File: src/rtl/iomem_fabric.sv
// iomem_fabric: registered, handshaked register-bus fabric between the SPI
// register bridge (master) and NUM_T peripheral register targets.
//
// Ports:
//   clk, reset_n        system clock, asynchronous active-low reset
//   m_valid/m_wen/      master request (held until m_ready), direction,
//   m_addr/m_wdata      byte address and write data
//   m_ready/m_rdata     one-cycle completion pulse, read data (held)
//   t_valid             one-hot target request, held until t_ready
//   t_wen/t_addr/       shared write enable, in-region address and
//   t_wdata             write data to the targets
//   t_ready/t_rdata     per-target completion pulse and read data slices
//   err_sticky/         timeout flag, address of the first timed-out access,
//   err_addr/err_count  saturating timeout count
//   err_clr             synchronous clear of the error state
module iomem_fabric #(
  parameter int unsigned ADDR_W      = 14,
  parameter int unsigned REGION_BITS = 2,
  parameter int unsigned DATA_W      = 32,
  parameter logic [(2**REGION_BITS)-1:0] TARGET_MASK = 4'b0101,
  parameter logic [DATA_W-1:0] UNMAPPED_RDATA = 32'hffffffff,
  parameter int unsigned TIMEOUT     = 255,
  parameter logic [DATA_W-1:0] TIMEOUT_RDATA  = 32'hdeadbeef,
  localparam int unsigned NUM_T      = 2**REGION_BITS,
  localparam int unsigned TA_W       = ADDR_W - REGION_BITS
) (
  input  logic                    clk,
  input  logic                    reset_n,
  input  logic                    m_valid,
  input  logic                    m_wen,
  input  logic [ADDR_W-1:0]       m_addr,
  input  logic [DATA_W-1:0]       m_wdata,
  output logic                    m_ready,
  output logic [DATA_W-1:0]       m_rdata,
  output logic [NUM_T-1:0]        t_valid,
  output logic                    t_wen,
  output logic [TA_W-1:0]         t_addr,
  output logic [DATA_W-1:0]       t_wdata,
  input  logic [NUM_T-1:0]        t_ready,
  input  logic [NUM_T*DATA_W-1:0] t_rdata,
  output logic                    err_sticky,
  output logic [ADDR_W-1:0]       err_addr,
  output logic [7:0]              err_count,
  input  logic                    err_clr
);

  typedef enum logic [1:0] {IDLE, ACCESS, DONE} state_t;

  state_t                 state, state_nx;
  logic [REGION_BITS-1:0] region_q;
  logic [16:0]            cnt;
  logic [DATA_W-1:0]      rd_q;
  logic                   upd_q;

  logic [REGION_BITS-1:0] m_region;
  logic                   mapped;
  logic                   accept;
  logic                   sel_ready;
  logic [DATA_W-1:0]      sel_rdata;
  logic                   hit_limit;
  logic                   timeout;

  assign m_region  = m_addr[ADDR_W-1 -: REGION_BITS];
  assign mapped    = TARGET_MASK[m_region];
  // m_ready is registered out of DONE, so the IDLE cycle carrying the pulse
  // must not accept a request that the master is still holding.
  assign accept    = (state == IDLE) && m_valid && !m_ready;
  assign sel_ready = t_ready[region_q];
  assign sel_rdata = t_rdata[region_q*DATA_W +: DATA_W];
  assign hit_limit = (cnt + 17'd1) == 17'(TIMEOUT);
  assign timeout   = (state == ACCESS) && !sel_ready && hit_limit;

  always_ff @(posedge clk or negedge reset_n) begin
    if (!reset_n) state <= IDLE;
    else          state <= state_nx;
  end

  always_comb begin
    state_nx = state;
    case (state)
      IDLE:    if (accept) state_nx = mapped ? ACCESS : DONE;
      ACCESS:  if (sel_ready || hit_limit) state_nx = DONE;
      DONE:    state_nx = IDLE;
      default: state_nx = IDLE;
    endcase
  end

  // Completion data is staged in rd_q and only published with m_ready, so
  // m_rdata stays stable until the next completion.
  always_ff @(posedge clk or negedge reset_n) begin
    if (!reset_n) begin
      m_ready  <= 1'b0;
      m_rdata  <= '0;
      t_valid  <= '0;
      t_wen    <= 1'b0;
      t_addr   <= '0;
      t_wdata  <= '0;
      region_q <= '0;
      cnt      <= '0;
      rd_q     <= '0;
      upd_q    <= 1'b0;
    end else begin
      m_ready <= (state == DONE);
      case (state)
        IDLE: begin
          if (accept) begin
            t_wen    <= m_wen;
            t_addr   <= m_addr[TA_W-1:0];
            t_wdata  <= m_wdata;
            region_q <= m_region;
            cnt      <= '0;
            upd_q    <= !m_wen;
            if (mapped) t_valid <= NUM_T'(1) << m_region;
            else        rd_q    <= UNMAPPED_RDATA;
          end
        end
        ACCESS: begin
          cnt <= cnt + 17'd1;
          if (sel_ready) begin
            t_valid <= '0;
            rd_q    <= sel_rdata;
            upd_q   <= !t_wen;
          end else if (hit_limit) begin
            t_valid <= '0;
            rd_q    <= TIMEOUT_RDATA;
            upd_q   <= !t_wen;
          end
        end
        DONE: begin
          if (upd_q) m_rdata <= rd_q;
          upd_q <= 1'b0;
        end
        default: ;
      endcase
    end
  end

  // A timeout in the same cycle as err_clr restarts the error record.
  always_ff @(posedge clk or negedge reset_n) begin
    if (!reset_n) begin
      err_sticky <= 1'b0;
      err_addr   <= '0;
      err_count  <= '0;
    end else if (timeout) begin
      err_sticky <= 1'b1;
      if (!err_sticky || err_clr) err_addr <= {region_q, t_addr};
      if (err_clr)                err_count <= 8'd1;
      else if (err_count != 8'hff) err_count <= err_count + 8'd1;
    end else if (err_clr) begin
      err_sticky <= 1'b0;
      err_addr   <= '0;
      err_count  <= '0;
    end
  end

endmodule

File: config.mk
export PLATFORM = ihp-sg13g2
export DESIGN_NAME = iomem_fabric
export DESIGN_NICKNAME = d
export VERILOG_FILES = /design/src/rtl/iomem_fabric.sv
export SDC_FILE = /design/constraint.sdc
export NUM_CORES = 1
export LEC_CHECK = 0
export BUFFER_PORTS_ARGS = -buffer_cell sg13g2_buf_2
export CAP_MARGIN = 5
export CORE_MARGIN = 17
export CORE_UTILIZATION = 40
export DETAILED_ROUTE_END_ITERATION = 10
export PLACE_DENSITY = 0.68
export SYNTH_ARGS = -nofsm -noshare
export SYNTH_HDL_FRONTEND = slang
export SYNTH_SLANG_ARGS = --single-unit
File: constraint.sdc
create_clock -name clk -period 1.4 [get_ports clk]
set_input_delay 0 -clock clk [delete_from_list [all_inputs] [get_ports clk]]
set_output_delay 0 -clock clk [all_outputs]
set_load 0.02 [all_outputs]
# --- Word-level counts from Yosys, hierarchy flattened ---
# Cells that the tools add are included.
totals:
  mem_bits_ro: 0
  inputBits: 183
  n_memories: 0
  latch_bits: 0
  mem_bits_rw: 0
  regBits: 159
  out_inout_bits: 105
op_classes:
  reduce_logical: 25
  shifts: 2
  n_eq_ne: 10
  div_mod_pow: 0
  bitwise: 0
  mux: 33
  mul: 0
  n_lt_le_gt_ge: 2
  addsub: 2
op_table:
  columns: ["op", "count"]
  rows:
  - ["2-to-1 mux 32 bit", 4]
  - ["variable part select 128 x 8 -> 32 bit", 1]
  - ["one-hot mux 32 bit (2 select lines)", 1]
  - ["2-to-1 mux 14 bit", 3]
  - ["one-hot mux 17 bit (2 select lines)", 1]
  - ["2-to-1 mux 8 bit", 4]
  - ["adder 17 x 1 -> 17 bit, second input constant", 1]
  - ["== test 17 x 8 -> 1 bit, second input constant", 1]
  - ["2-to-1 mux 17 bit", 1]
  - ["2-to-1 mux 4 bit", 4]
  - ["AND reduction 2 bit", 6]
  - ["adder 8 x 1 -> 8 bit, second input constant", 1]
  - ["inequality test 8 bit, second input constant", 1]
  - ["one-hot mux 4 bit (2 select lines)", 1]
  - ["AND reduction 4 bit", 2]
  - ["2-to-1 mux 1 bit", 7]
  - ["< comparator 2 x 3 -> 1 bit, second input constant", 2]
  - ["2-to-1 mux 2 bit", 3]
  - ["inequality test 2 bit, second input constant", 3]
  - ["nonzero test 2 bit", 3]
  - ["logical NOT 1 bit", 5]
  - ["binary-select mux 1 bit (select 2 bit)", 2]
  - ["logical AND 1 bit", 4]
  - ["inequality test 2 x 1 -> 1 bit, second input constant", 2]
  - ["other kinds (10)", 11]

# --- Longest topological paths before layout ---
# Gate-level depths: netlist of the first run.
depth:
  ltp_word: 7
  ltp_mapped: 10
  mapped_depth_nobuf: 5

# --- Worst setup path before layout of the first run ---
# OpenSTA, ideal clock, no wires.
synth_path:
  path_kind: "reg-to-reg"
  start: "register cnt[2]"
  end: "register err_count[4]"
  stages_incl_launch_ff: 10
  t_arrival_ns: 1.328
  period_less_slack_ns: 1.450
  setup_slack_ns: -0.050
  t_required_ns: 1.278
  path_cell_list: "dfrbpq_1 > buf_8 > nand4_1 > buf_2 > nor4_2 > a22oi_1 > buf_4 > buf_4 > nor4_1 > mux2_1"
synth_between:
  elab_chain_cells: 5
  elab_cells_between_ends: 6
synth_lines:
  columns: ["item", "line_no", "text"]
  rows:
  - ["start: declaration", "51", "logic [16:0] cnt;"]
  - ["start signal: assignment", "118", "cnt <= cnt + 17'd1;"]
  - ["adder 17 x 1 -> 17 bit *", "70", "assign hit_limit = (cnt + 17'd1) == 17'(TIMEOUT);"]
  - ["== test 17 x 8 -> 1 bit *", "70", null]
  - ["logical AND 1 bit *", "71", "assign timeout = (state == ACCESS) && !sel_ready && hit_limit;"]
  - ["nonzero test 2 bit (no source line)", null, null]
  - ["AND reduction 2 bit (no source line)", null, null]
  - ["end signal: assignment", "148", "else if (err_count != 8'hff) err_count <= err_count + 8'd1;"]
  - ["end: declaration", "43", "output logic [7:0] err_count,"]
# Every way passes the cells marked *; elsewhere a longest branch is shown, timed or not.
# A chain may end at the register's enable or synchronous reset.

# --- Final worst setup path of the first run ---
layout_path:
  start: "register cnt[6]"
  end: "register rd_q[5]"
layout_between:
  elab_chain_cells: 4
layout_lines:
  columns: ["item", "line_no", "text"]
  rows:
  - ["adder 17 x 1 -> 17 bit", "70", null]
  - ["== test 17 x 8 -> 1 bit", "70", null]
  - ["inequality test 3 bit (no source line)", null, null]
  - ["AND reduction 4 bit (no source line)", null, null]
  - ["end signal: assignment", "121", "rd_q <= sel_rdata;"]
  - ["end: declaration", "52", "logic [DATA_W-1:0] rd_q;"]
# Every way passes these cells.

==> results of run 1 <==
## area by class of cell
type / count / share of cell area (%)
inverter: 49 / 1.229
timing repair buffer: 572 / 27.97
multi-input combinational: 493 / 27.91
clock inverter: 1 / 0.02507
sequential: 159 / 35.94
clock buffer: 49 / 6.929
## layer usage
metal	GRT usage, %	vias to the layer above	part of all wire, %
Metal1	-	3973	-
Metal2	27.73	3751	53
Metal3	15.83	297	42
Metal4	0.6104	0	5.5
Metal5	0	-	0
## registers in the layout (all words and copies together), names as in the netlist
name	flops
m_rdata	32
rd_q	32
t_wdata	32
cnt	17
err_addr	14
t_addr	12
err_count	8
t_valid	4
region_q	2
state	2
err_sticky	1
m_ready	1
t_wen	1
upd_q	1
## power groups by stage
stage | logic, mW | registers, mW | clock network (mW)
after global routing | 6.70 | 8.90 | 5.15
after floorplan | 3.15 | 9.32 | 0
after detailed placement | 5.91 | 8.81 | 0
after CTS | 6.16 | 8.78 | 4.93
after global placement | 5.86 | 8.76 | 0
final | 6.23 | 8.80 | 4.90
## worst max path at each step
stage,start,endpoint,depth (start not counted)
after floorplan,cnt[0],err_addr[10],9
after global placement,region_q[0],rd_q[18],5
after detailed placement,cnt[6],rd_q[7],6
after CTS,cnt[5],rd_q[13],6
after global routing,cnt[6],rd_q[5],7
final,cnt[6],rd_q[5],7
## cell families (layout without fill, tap and decap cells)
group                     Yosys count  after routing  share of synthesized area, %
and+or+nand+nor                   260            260                         15.79
DFF                               159            159                         53.16
muxes                              79             79                         14.28
buffers and inverters             118            671                         6.043
AOI/OAI and AO/OA                 152            152                         10.53
xor gates and xnor gates            2              2                        0.1981
## synth_stat cells (5+ instances only)
cell type / count
a21o_1: 5
a21oi_1: 27
a221oi_1: 25
a22oi_1: 5
and2_1: 6
and3_1: 5
and4_1: 5
buf_1: 51
buf_2: 9
buf_4: 5
dfrbpq_1: 159
inv_1: 49
mux2_1: 46
mux4_1: 33
nand2_1: 87
nand2b_1: 9
nand3_1: 12
nand4_1: 5
nor2_1: 63
nor2b_1: 14
nor3_1: 5
nor4_1: 10
o21ai_1: 90
or2_1: 12
or4_1: 19
## metrics by stage
stage	instance area [um^2]	util, %	power (mW)	hold slack (ps)
after CTS	21520	59.60	19.87	0.1878
after floorplan	14780	-	12.47	95.57
after detailed placement	17990	49.81	14.72	163.2
after global routing	21710	60.13	20.75	4.909
after global placement	17990	49.81	14.62	160.9
final	21710	60.13	19.93	6.445
## worst min-delay path, stage by stage
cell	delay [ps]
buf_2	50
mux4_1	160
nor2_1	50
a221oi_1	60
## what timing repair did
action,in CTS,in global routing
hold buffers,124,0
endpoints found under the hold margin,86,0
setup buffers,0,13
endpoints found under the setup margin,0,57
gates resized for setup,0,23
==> results.tsv, run 1 <==
metric	value	unit
outcome	complete, but fails checks	
violated_checks	max-fanout violations, negative setup slack	
total_core_area	36110	um^2
synth-seq-cells	159	
place_hpwl	29.71	mm
ys_types	31	
worstMarginPinSlew	344.4	ps
cp_peak_stage_delay	210	ps
relSlewSlack	86.27	%
drt-pass1-iter-count	5	
r2r-start	cnt[6]	
synth.top_cell.area_share	53.16	%
cell_area_after_synthesis	14650	um^2
fillers	1755	
worst-endpoint-arrival	1660	ps
dp_slack	3.377	ps
fin_worst_skew	7.638	ps
antenna_cells_inserted	0	
floorplan.initialDensity	40.58	%
seqPwrFrac	44.1	%
crit_path_max_fanout	7	
setup_viol	22	
ctsLongestPathBuffers	3	
p_int	14.68	mW
clock_power_share	24.6	%
pin_count	288	
fanout_violations	1	
global_route_wire_length_before_repair	61.92	mm
clk_pin_slew_worst_paths	30	ps
worst_setup_path_start_kind	flip-flop	
htree_num_levels	5	
die_x	225.4	um
timing.fmax	690.3	MHz
rsz0062_at_grt	yes	
multi_input_comb_area	6058	um^2
synthToLayoutAreaGrowth	48.17	%
routedWlPerCell	31.33	um
sequential_element_share_of_the_synthesized_area	53.16	%
netlist_instances	770	
die_area	50800	um^2
holdPathEnd	rd_q[31]	
powerDensity	918.2	nW/um^2
tritoncts.num_buffers	49	
drt-vias-per-instance	6.063	
drt-total-wl	41.45	mm
ratio_of_final_minimum_period_to_clock_period	103.5	%
route.antenna.remaining_nets	0	
p_comb_share	31.3	%
vias	8021	
track_usage	10.70	%
clock_latency	370	ps
yosys_most_used_dff	dfrbpq_1	
final_layout_size_suffix_gt1_share	30.31	%
grt_pass1_vias	8173	
numPlacedInstances	1136	
cp_cell_sequence	nand4_1 -> nor4_2 -> a22oi_1 -> buf_1 -> or2_2 -> buf_8 -> a221oi_1	
synth.net_count	953	
most_used_cells_in_the_layout_excluding_fill_and_tap_cells	buf_2, dfrbpq_1, dlygate4sd3_1, buf_1, o21ai_1	
p_leak	1104	nW
io_buffers	287	
tapcells	0	
antenna_violations_before_repair	0	
mostFrequentLayoutCell	buf_2	
yosysWarnings	1	
worst_ir_drop_vdd	0.01818	V
switching_share	26.34	%
clock-sinks	159	
initialDrtViolationCount	580	
route.layer.metal2.wl	21.78	mm
final_hold_viol_count	0	
global_placer_s_final_weighted_congestion	0.5792	
hold_path_class	primary input to flip-flop	
largest_cells_by_area_after_synthesis	dfrbpq_1, mux4_1, mux2_1	
crit_type	flip-flop to flip-flop	
ff2ff_path_depth	7	
final_cell_count_no_fill	1323	
gr-total-overflow	0	
post-synth-top-area-cell	dfrbpq_1	
reg2reg_setup_slack	-50	ps
netSwitchingPower	5.251	mW
route.detailed.drc	0	
clock_tree.root_cell	buf_8	
regArea	7802	um^2
fp.dieH	225.4	um
worst-path-buf-inv	2	
timing.setup.tns	-223.3	ps
timing_max_transition_violations_final	0	
maximum_number_of_pins_on_one_net_before_global_route_repair	17	
syn_avg_cell_area	19.03	um^2
row_count	50	
metal4_wirelength_from_detailed_routing	2.279	mm
final_critical_path_setup_slack	-48.68	ps
maxCapViolCount	0	
detailroute.wirelength.metal3	17.40	mm
crit_path_top_delay_cell	or2_2	
cp_data_required_time	1610	ps
num-nets-final	1507	
cts_tree	done	
critical_path.endpoint_type	flip-flop	
hold_path_startpoint	t_rdata[95]	
hold_depth	4	
worst_r2r_endpoint	rd_q[5]	
crit_family	simple AND/OR/NAND/NOR gates	
post-route-min-period	1449	ps
(Power assumes the default switching activity.)
==> run 2, diff against run 1 <==
CORE_UTILIZATION = 45   (was 40)
PLACE_DENSITY = 0.78   (was 0.68)
SLEW_MARGIN = 10   (was default)
==> run 2 against run 1 <==
Effect of this change: the run ends with negative hold slack, max-fanout violations, negative setup slack unresolved; first-iteration DRC count rose by 4.1%; core utilization up 7.5 points; final area down 0.39%; clock skew barely moved; critical path depth rose by 1; global-route usage up 1.3 points; maximum frequency shrank 0.73%; critical endpoint is now rd_q[11]; largest cell class unchanged; sequential share of layout area rose by 0.12 points; register-to-register slack hardly changed; via count up 2.1%; combinational power increased by 1%; power increased by 0.55%.
==> results.tsv, run 2 (synthesis results as in run 1) <==
metric	value	unit	change
global_route_wire_length_before_repair	62.45	mm	was 61.92 mm
ff2ff_path_depth	8		was 7
tapcells	0		unchanged
total_core_area	31980	um^2	was 36,110 um^2
p_leak	862.8	nW	was 1104 nW
pin_count	288		unchanged
worst_r2r_endpoint	rd_q[11]		was rd_q[5]
clock-sinks	159		unchanged
post-route-min-period	1459	ps	was 1449 ps
row_count	47		was 50
hold_path_class	primary input to flip-flop		unchanged
ctsLongestPathBuffers	3		unchanged
holdPathEnd	rd_q[18]		was rd_q[31]
mostFrequentLayoutCell	buf_2		unchanged
place_hpwl	28.47	mm	was 29.71 mm
cts_tree	done		unchanged
grt_pass1_vias	8236		was 8,173
ratio_of_final_minimum_period_to_clock_period	104.2	%	was 103.5%
clk_pin_slew_worst_paths	30	ps	about the same
maximum_number_of_pins_on_one_net_before_global_route_repair	17		unchanged
powerDensity	926.9	nW/um^2	was 918.2 nW/um^2
hold_path_startpoint	t_rdata[50]		was t_rdata[95]
crit_type	flip-flop to flip-flop		unchanged
route.antenna.remaining_nets	0		unchanged
fillers	1372		was 1,755
gr-total-overflow	0		unchanged
io_buffers	287		unchanged
final_hold_viol_count	1		was 0
htree_num_levels	5		unchanged
crit_path_top_delay_cell	dfrbpq_2		was or2_2
critical_path.endpoint_type	flip-flop		unchanged
drt-vias-per-instance	6.234		was 6.063
relSlewSlack	87.93	%	was 86.27%
fanout_violations	1		unchanged
final_layout_size_suffix_gt1_share	30.59	%	was 30.31%
worstMarginPinSlew	302.6	ps	was 344.4 ps
final_critical_path_setup_slack	-59.36	ps	was -48.68 ps
drt-total-wl	42.08	mm	was 41.45 mm
timing.fmax	685.2	MHz	was 690.3 MHz
finalHoldWorstSlack	-0.3711	ps	was 6.445 ps
cp_startpoint	cnt[3]		was cnt[6]
floorplan.initialDensity	45.82	%	was 40.58%
initialDrtViolationCount	604		was 580
cp_data_required_time	1610	ps	about the same
clock_latency	370	ps	about the same
antenna_cells_inserted	0		unchanged
track_usage	11.96	%	was 10.70%
timing_max_transition_violations_final	0		unchanged
setup_viol	43		was 22
drt-pass1-iter-count	4		was 5
cp_cell_sequence	nand4_1 -> buf_2 -> nor4_2 -> a22oi_1 -> buf_2 -> or2_2 -> buf_2 -> a221oi_1		was nand4_1 -> nor4_2 -> a22oi_1 -> buf_1 -> or2_2 -> buf_8 -> a221oi_1
r2r-start	cnt[3]		was cnt[6]
worst_ir_drop_vdd	0.01699	V	was 0.01818 V
dp_slack	-68.12	ps	was 3.377 ps
rsz0062_at_grt	yes		unchanged
final_cell_count_no_fill	1314		was 1,323
synthToLayoutAreaGrowth	47.59	%	was 48.17%
clock_tree.root_cell	buf_8		unchanged
violated_checks	negative hold slack, max-fanout violations, negative setup slack		was max-fanout violations, negative setup slack
worst_setup_path_start_kind	flip-flop		unchanged
cp_peak_stage_delay	190	ps	was 210 ps
fin_worst_skew	7.571	ps	was 7.638 ps
numPlacedInstances	1131		was 1,136
reg2reg_setup_slack	-60	ps	was -50 ps
final_util	67.62	%	was 60.13%
routedWlPerCell	32.02	um	was 31.33 um
die_area	45980	um^2	was 50,800 um^2
die_x	214.4	um	was 225.4 um
maxCapViolCount	0		unchanged
worst-endpoint-arrival	1670	ps	was 1660 ps
antenna_violations_before_repair	0		unchanged
tritoncts.num_buffers	49		unchanged
timing.setup.tns	-720.2	ps	was -223.3 ps
crit_family	simple AND/OR/NAND/NOR gates		unchanged
post-layout-total-power	20.04	mW	was 19.93 mW
outcome	complete, but fails checks		unchanged
vias	8192		was 8,021
layout_top_registers	m_rdata: 32 flops, rd_q: 32 flops, t_wdata: 32 flops		unchanged
crit_top_cell	buf_2		
num-nets-final	1498		was 1,507
route.detailed.drc	0		unchanged
most_used_cells_in_the_layout_excluding_fill_and_tap_cells	buf_2, dfrbpq_1, dlygate4sd3_1, buf_1, o21ai_1		unchanged
fp.dieH	214.4	um	was 225.4 um
worst-path-buf-inv	3		was 2
global_placer_s_final_weighted_congestion	0.6039		was 0.5792
crit_path_max_fanout	4		was 7
hold_depth	4		unchanged
## run 2: worst max path at each step
stage | endpoint | cells after the start | slack (ps)
after CTS | rd_q[30] | 8 | -10
after detailed placement | err_count[4] | 8 | -70
after global routing | rd_q[2] | 8 | -160
after global placement | err_addr[9] | 8 | -6
after floorplan | err_addr[10] | 9 | -20
final | rd_q[11] | 8 | -60
## run 2: stage by stage
step,hold WS (ps),area (um^2)
2_1_floorplan,95.57,14780
5_1_grt,2.529,21620
4_1_cts,0.8709,21460
3_3_place_gp,161.2,17860
6_report,-0.3711,21620
3_5_place_dp,163.9,17860
## run 2: tightest hold or removal path, cell delays in order
cell,delay (ps)
buf_2,50
mux4_1,160
nor2_1,40
a221oi_1,60
## run 2: what timing repair did
action | 4_1_cts | 5_1_grt
setup endpoints to repair | 44 | 62
gates resized for setup | 22 | 17
hold endpoints to repair | 79 | 1
setup buffers | 8 | 9
pin swaps | 18 | 23
hold buffers | 117 | 1
## run 2: metal layers
layer / vias to the layer above / routed length (um) / GRT usage, % / share of wire, %
Metal1: 3975 / - / - / -
Metal2: 3862 / 22340 / 31.41 / 53
Metal4: 0 / 3236 / 1.991 / 7.7
Metal3: 355 / 16500 / 16.29 / 39
Metal5: - / 0 / 0 / 0
## run 2: where the power goes
group | switching (mW) | total, mW | internal [mW]
Clock | 1.55 | 4.94 | 3.39
Combinational | 3.25 | 6.31 | 3.05
Sequential | 0.553 | 8.80 | 8.25
## run 2: area by class of cell
class,instances,area (um^2),share of cell area (%)
inverter,49,266.7,1.233
clock inverter,1,5.443,0.02517
sequential,159,7798,36.06
clock buffer,49,1504,6.956
multi-input combinational,493,6071,28.08
timing repair buffer,563,5978,27.65
==> run 3, diff against run 2 <==
CTS_BUF_LIST = sg13g2_buf_4 sg13g2_buf_8   (was default)
==> run 3 against run 2 <==
Effect of this change: clock power is 21% lower; global-route usage down 1.2 points; worst setup slack got worse by 7.8 ps; clock skew about the same; die area is the same; the run ends with max-fanout violations, negative setup slack unresolved; highest routed layer is now Metal5; core utilization shrank 4.6 points; maximum frequency down 0.53%; count of clock-buffer cells in the layout unchanged; combinational power is 3% lower; via count shrank 7.7%; sequential share of layout area up 2.6 points; power down 6.1%.
==> results.tsv, run 3 (synthesis results as in run 1) <==
metric	value	unit	change
hold_path_class	primary input to flip-flop		unchanged
detailroute.wirelength.metal3	15.87	mm	was 16.50 mm
route.antenna.remaining_nets	0		unchanged
p_int	13.75	mW	was 14.68 mW
cp_cell_sequence	nand4_1 -> buf_2 -> nor4_2 -> a22oi_1 -> buf_1 -> or2_2 -> buf_4 -> a221oi_1		was nand4_1 -> buf_2 -> nor4_2 -> a22oi_1 -> buf_2 -> or2_2 -> buf_2 -> a221oi_1
gr-total-overflow	0		unchanged
final_hold_viol_count	0		was 1
global_placer_s_final_weighted_congestion	0.6039		unchanged
crit_family	simple AND/OR/NAND/NOR gates		unchanged
timing_max_transition_violations_final	0		unchanged
fp.dieH	214.4	um	unchanged
cp_data_required_time	1550	ps	was 1610 ps
timing.fmax	681.6	MHz	was 685.2 MHz
ratio_of_final_minimum_period_to_clock_period	104.8	%	was 104.2%
postPlaceCellArea	17860	um^2	unchanged
metal4_wirelength_from_detailed_routing	1.408	mm	was 3.236 mm
route.layer.metal2.wl	20.69	mm	was 22.34 mm
htree_num_levels	5		unchanged
initialDrtViolationCount	563		was 604
drt-pass1-iter-count	5		was 4
fin_worst_skew	7.606	ps	was 7.571 ps
vias	7563		was 8,192
ff2ff_path_depth	8		unchanged
cts_tree	done		unchanged
floorplan.initialDensity	45.82	%	unchanged
crit_type	flip-flop to flip-flop		unchanged
critical_path.endpoint_type	flip-flop		unchanged
synthToLayoutAreaGrowth	37.51	%	was 47.59%
setup_viol	36		was 43
route.detailed.drc	0		unchanged
switching_share	26.95	%	was 26.73%
worst_r2r_endpoint	rd_q[30]		was rd_q[11]
outcome	complete, but fails checks		unchanged
total_core_area	31980	um^2	unchanged
antenna_violations_before_repair	0		unchanged
r2r-start	cnt[3]		unchanged
worst-endpoint-arrival	1610	ps	was 1670 ps
grt_pass1_vias	7777		was 8,236
track_usage	10.73	%	was 11.96%
numPlacedInstances	1131		unchanged
maximum_number_of_pins_on_one_net_before_global_route_repair	17		unchanged
die_area	45980	um^2	unchanged
die_x	214.4	um	unchanged
crit_path_max_fanout	8		was 4
final_layout_size_suffix_gt1_share	32.13	%	was 30.59%
hold_depth	4		unchanged
holdPathEnd	rd_q[12]		was rd_q[18]
routedWlPerCell	30.50	um	was 32.02 um
drt-total-wl	37.98	mm	was 42.08 mm
fanout_violations	1		unchanged
global_route_wire_length_before_repair	56.82	mm	was 62.45 mm
final_critical_path_setup_slack	-67.13	ps	was -59.36 ps
p_leak	908.9	nW	was 862.8 nW
crit_path_top_delay_cell	dfrbpq_2		unchanged
worst_setup_path_start_kind	flip-flop		unchanged
worst_ir_drop_vdd	0.01434	V	was 0.01699 V
clock_power_share	20.8	%	was 24.6%
place_hpwl	28.47	mm	unchanged
fin_area	20150	um^2	was 21,620 um^2
most_used_cells_in_the_layout_excluding_fill_and_tap_cells	buf_2, dfrbpq_1, buf_1, o21ai_1, nand2_1		was buf_2, dfrbpq_1, dlygate4sd3_1, buf_1, o21ai_1
rsz0062_at_grt	yes		unchanged
antenna_cells_inserted	0		unchanged
drt-vias-per-instance	6.075		was 6.234
p_comb_share	32.5	%	was 31.5%
ctsLongestPathBuffers	3		unchanged
mostFrequentLayoutCell	buf_2		unchanged
hold_path_startpoint	t_rdata[44]		was t_rdata[50]
tapcells	0		unchanged
row_count	47		unchanged
tritoncts.num_buffers	49		unchanged
clock_tree.root_cell	buf_8		unchanged
netSwitchingPower	5.073	mW	was 5.358 mW
pin_count	288		unchanged
powerDensity	934.3	nW/um^2	was 926.9 nW/um^2
reg2reg_setup_slack	-70	ps	was -60 ps
worst-path-buf-inv	3		unchanged
layout_top_registers	m_rdata: 32 flops, rd_q: 32 flops, t_wdata: 32 flops		unchanged
clock-sinks	159		unchanged
cp_peak_stage_delay	190	ps	about the same
maxCapViolCount	0		unchanged
post-route-min-period	1467	ps	was 1459 ps
io_buffers	287		unchanged
clk_pin_slew_worst_paths	30	ps	about the same
fillers	1530		was 1,372
clock_latency	300	ps	was 370 ps
worstMarginPinSlew	284.9	ps	was 302.6 ps
violated_checks	max-fanout violations, negative setup slack		was negative hold slack, max-fanout violations, negative setup slack
num-nets-final	1429		was 1,498
relSlewSlack	88.64	%	was 87.93%
seqPwrFrac	46.7	%	was 43.9%
finalHoldWorstSlack	47.29	ps	was -0.3711 ps
final_cell_count_no_fill	1245		was 1,314
[run 3: cell count changes in the layout (fill, tap and decap cells not counted), sizes merged]
cell         previous run  this run
dlygate4sd3           118        49
[run 3: worst max path at each step]
stage / startpoint / cells after the start / slack [ps] / endpoint
after global placement: cnt[6] / 8 / -6 / err_addr[9]
after detailed placement: cnt[5] / 8 / -70 / err_count[4]
after CTS: cnt[3] / 8 / -30 / err_count[4]
after floorplan: cnt[0] / 9 / -20 / err_addr[10]
final: cnt[3] / 8 / -70 / rd_q[30]
after global routing: cnt[13] / 7 / -170 / rd_q[13]
[run 3: stage by stage]
| stage | utilization, % | setup TNS, ps | worst slack (ps) | total power, mW |
|---|---|---|---|---|
| floorplan | - | -246.0 | -23.30 | 12.47 |
| global placement | 55.86 | -42.75 | -6.283 | 14.54 |
| detailed placement | 55.86 | -1335 | -68.12 | 14.69 |
| CTS | 62.34 | -127.6 | -26.54 | 18.74 |
| global route | 63.00 | -6478 | -173.5 | 19.67 |
| finish | 63.00 | -982.5 | -67.13 | 18.82 |
[run 3: area by class of cell]
| cell class | instances | area [um^2] | area share (%) |
|---|---|---|---|
| multi-input combinational | 493 | 6067 | 30.12 |
| clock inverter | 1 | 5.443 | 0.02702 |
| timing repair buffer | 494 | 4854 | 24.09 |
| sequential | 159 | 7798 | 38.71 |
| clock buffer | 49 | 1156 | 5.737 |
| inverter | 49 | 266.7 | 1.324 |
[run 3: routing by layer]
layer   global-route usage, %  part of all wire [%]  up-vias
Metal1                      -                     -     3831
Metal2                  27.89                    54     3509
Metal3                  15.86                    42      221
Metal4                 0.4977                   3.7        2
Metal5                      0                0.0026        -
[run 3: power by group through the flow]
stage / Combinational [mW] / Sequential (mW) / Clock, mW
after detailed placement: 5.89 / 8.80 / 0
after CTS: 6.01 / 8.76 / 3.97
after global routing: 6.60 / 8.89 / 4.18
final: 6.12 / 8.78 / 3.92
after global placement: 5.81 / 8.73 / 0
after floorplan: 3.15 / 9.32 / 0
[run 3: what timing repair did]
item / CTS / global route
setup buffers: 5 / 12
setup endpoints to repair: 40 / 61
hold buffers: 49 / 0
gates resized for setup: 16 / 24
hold endpoints to repair: 55 / 0
pin swaps: 20 / 30
[run 3: tightest hold or removal path: stages]
cell and delay [ps]:
buf_2 50, mux4_1 150, nor2_1 30, a221oi_1 50
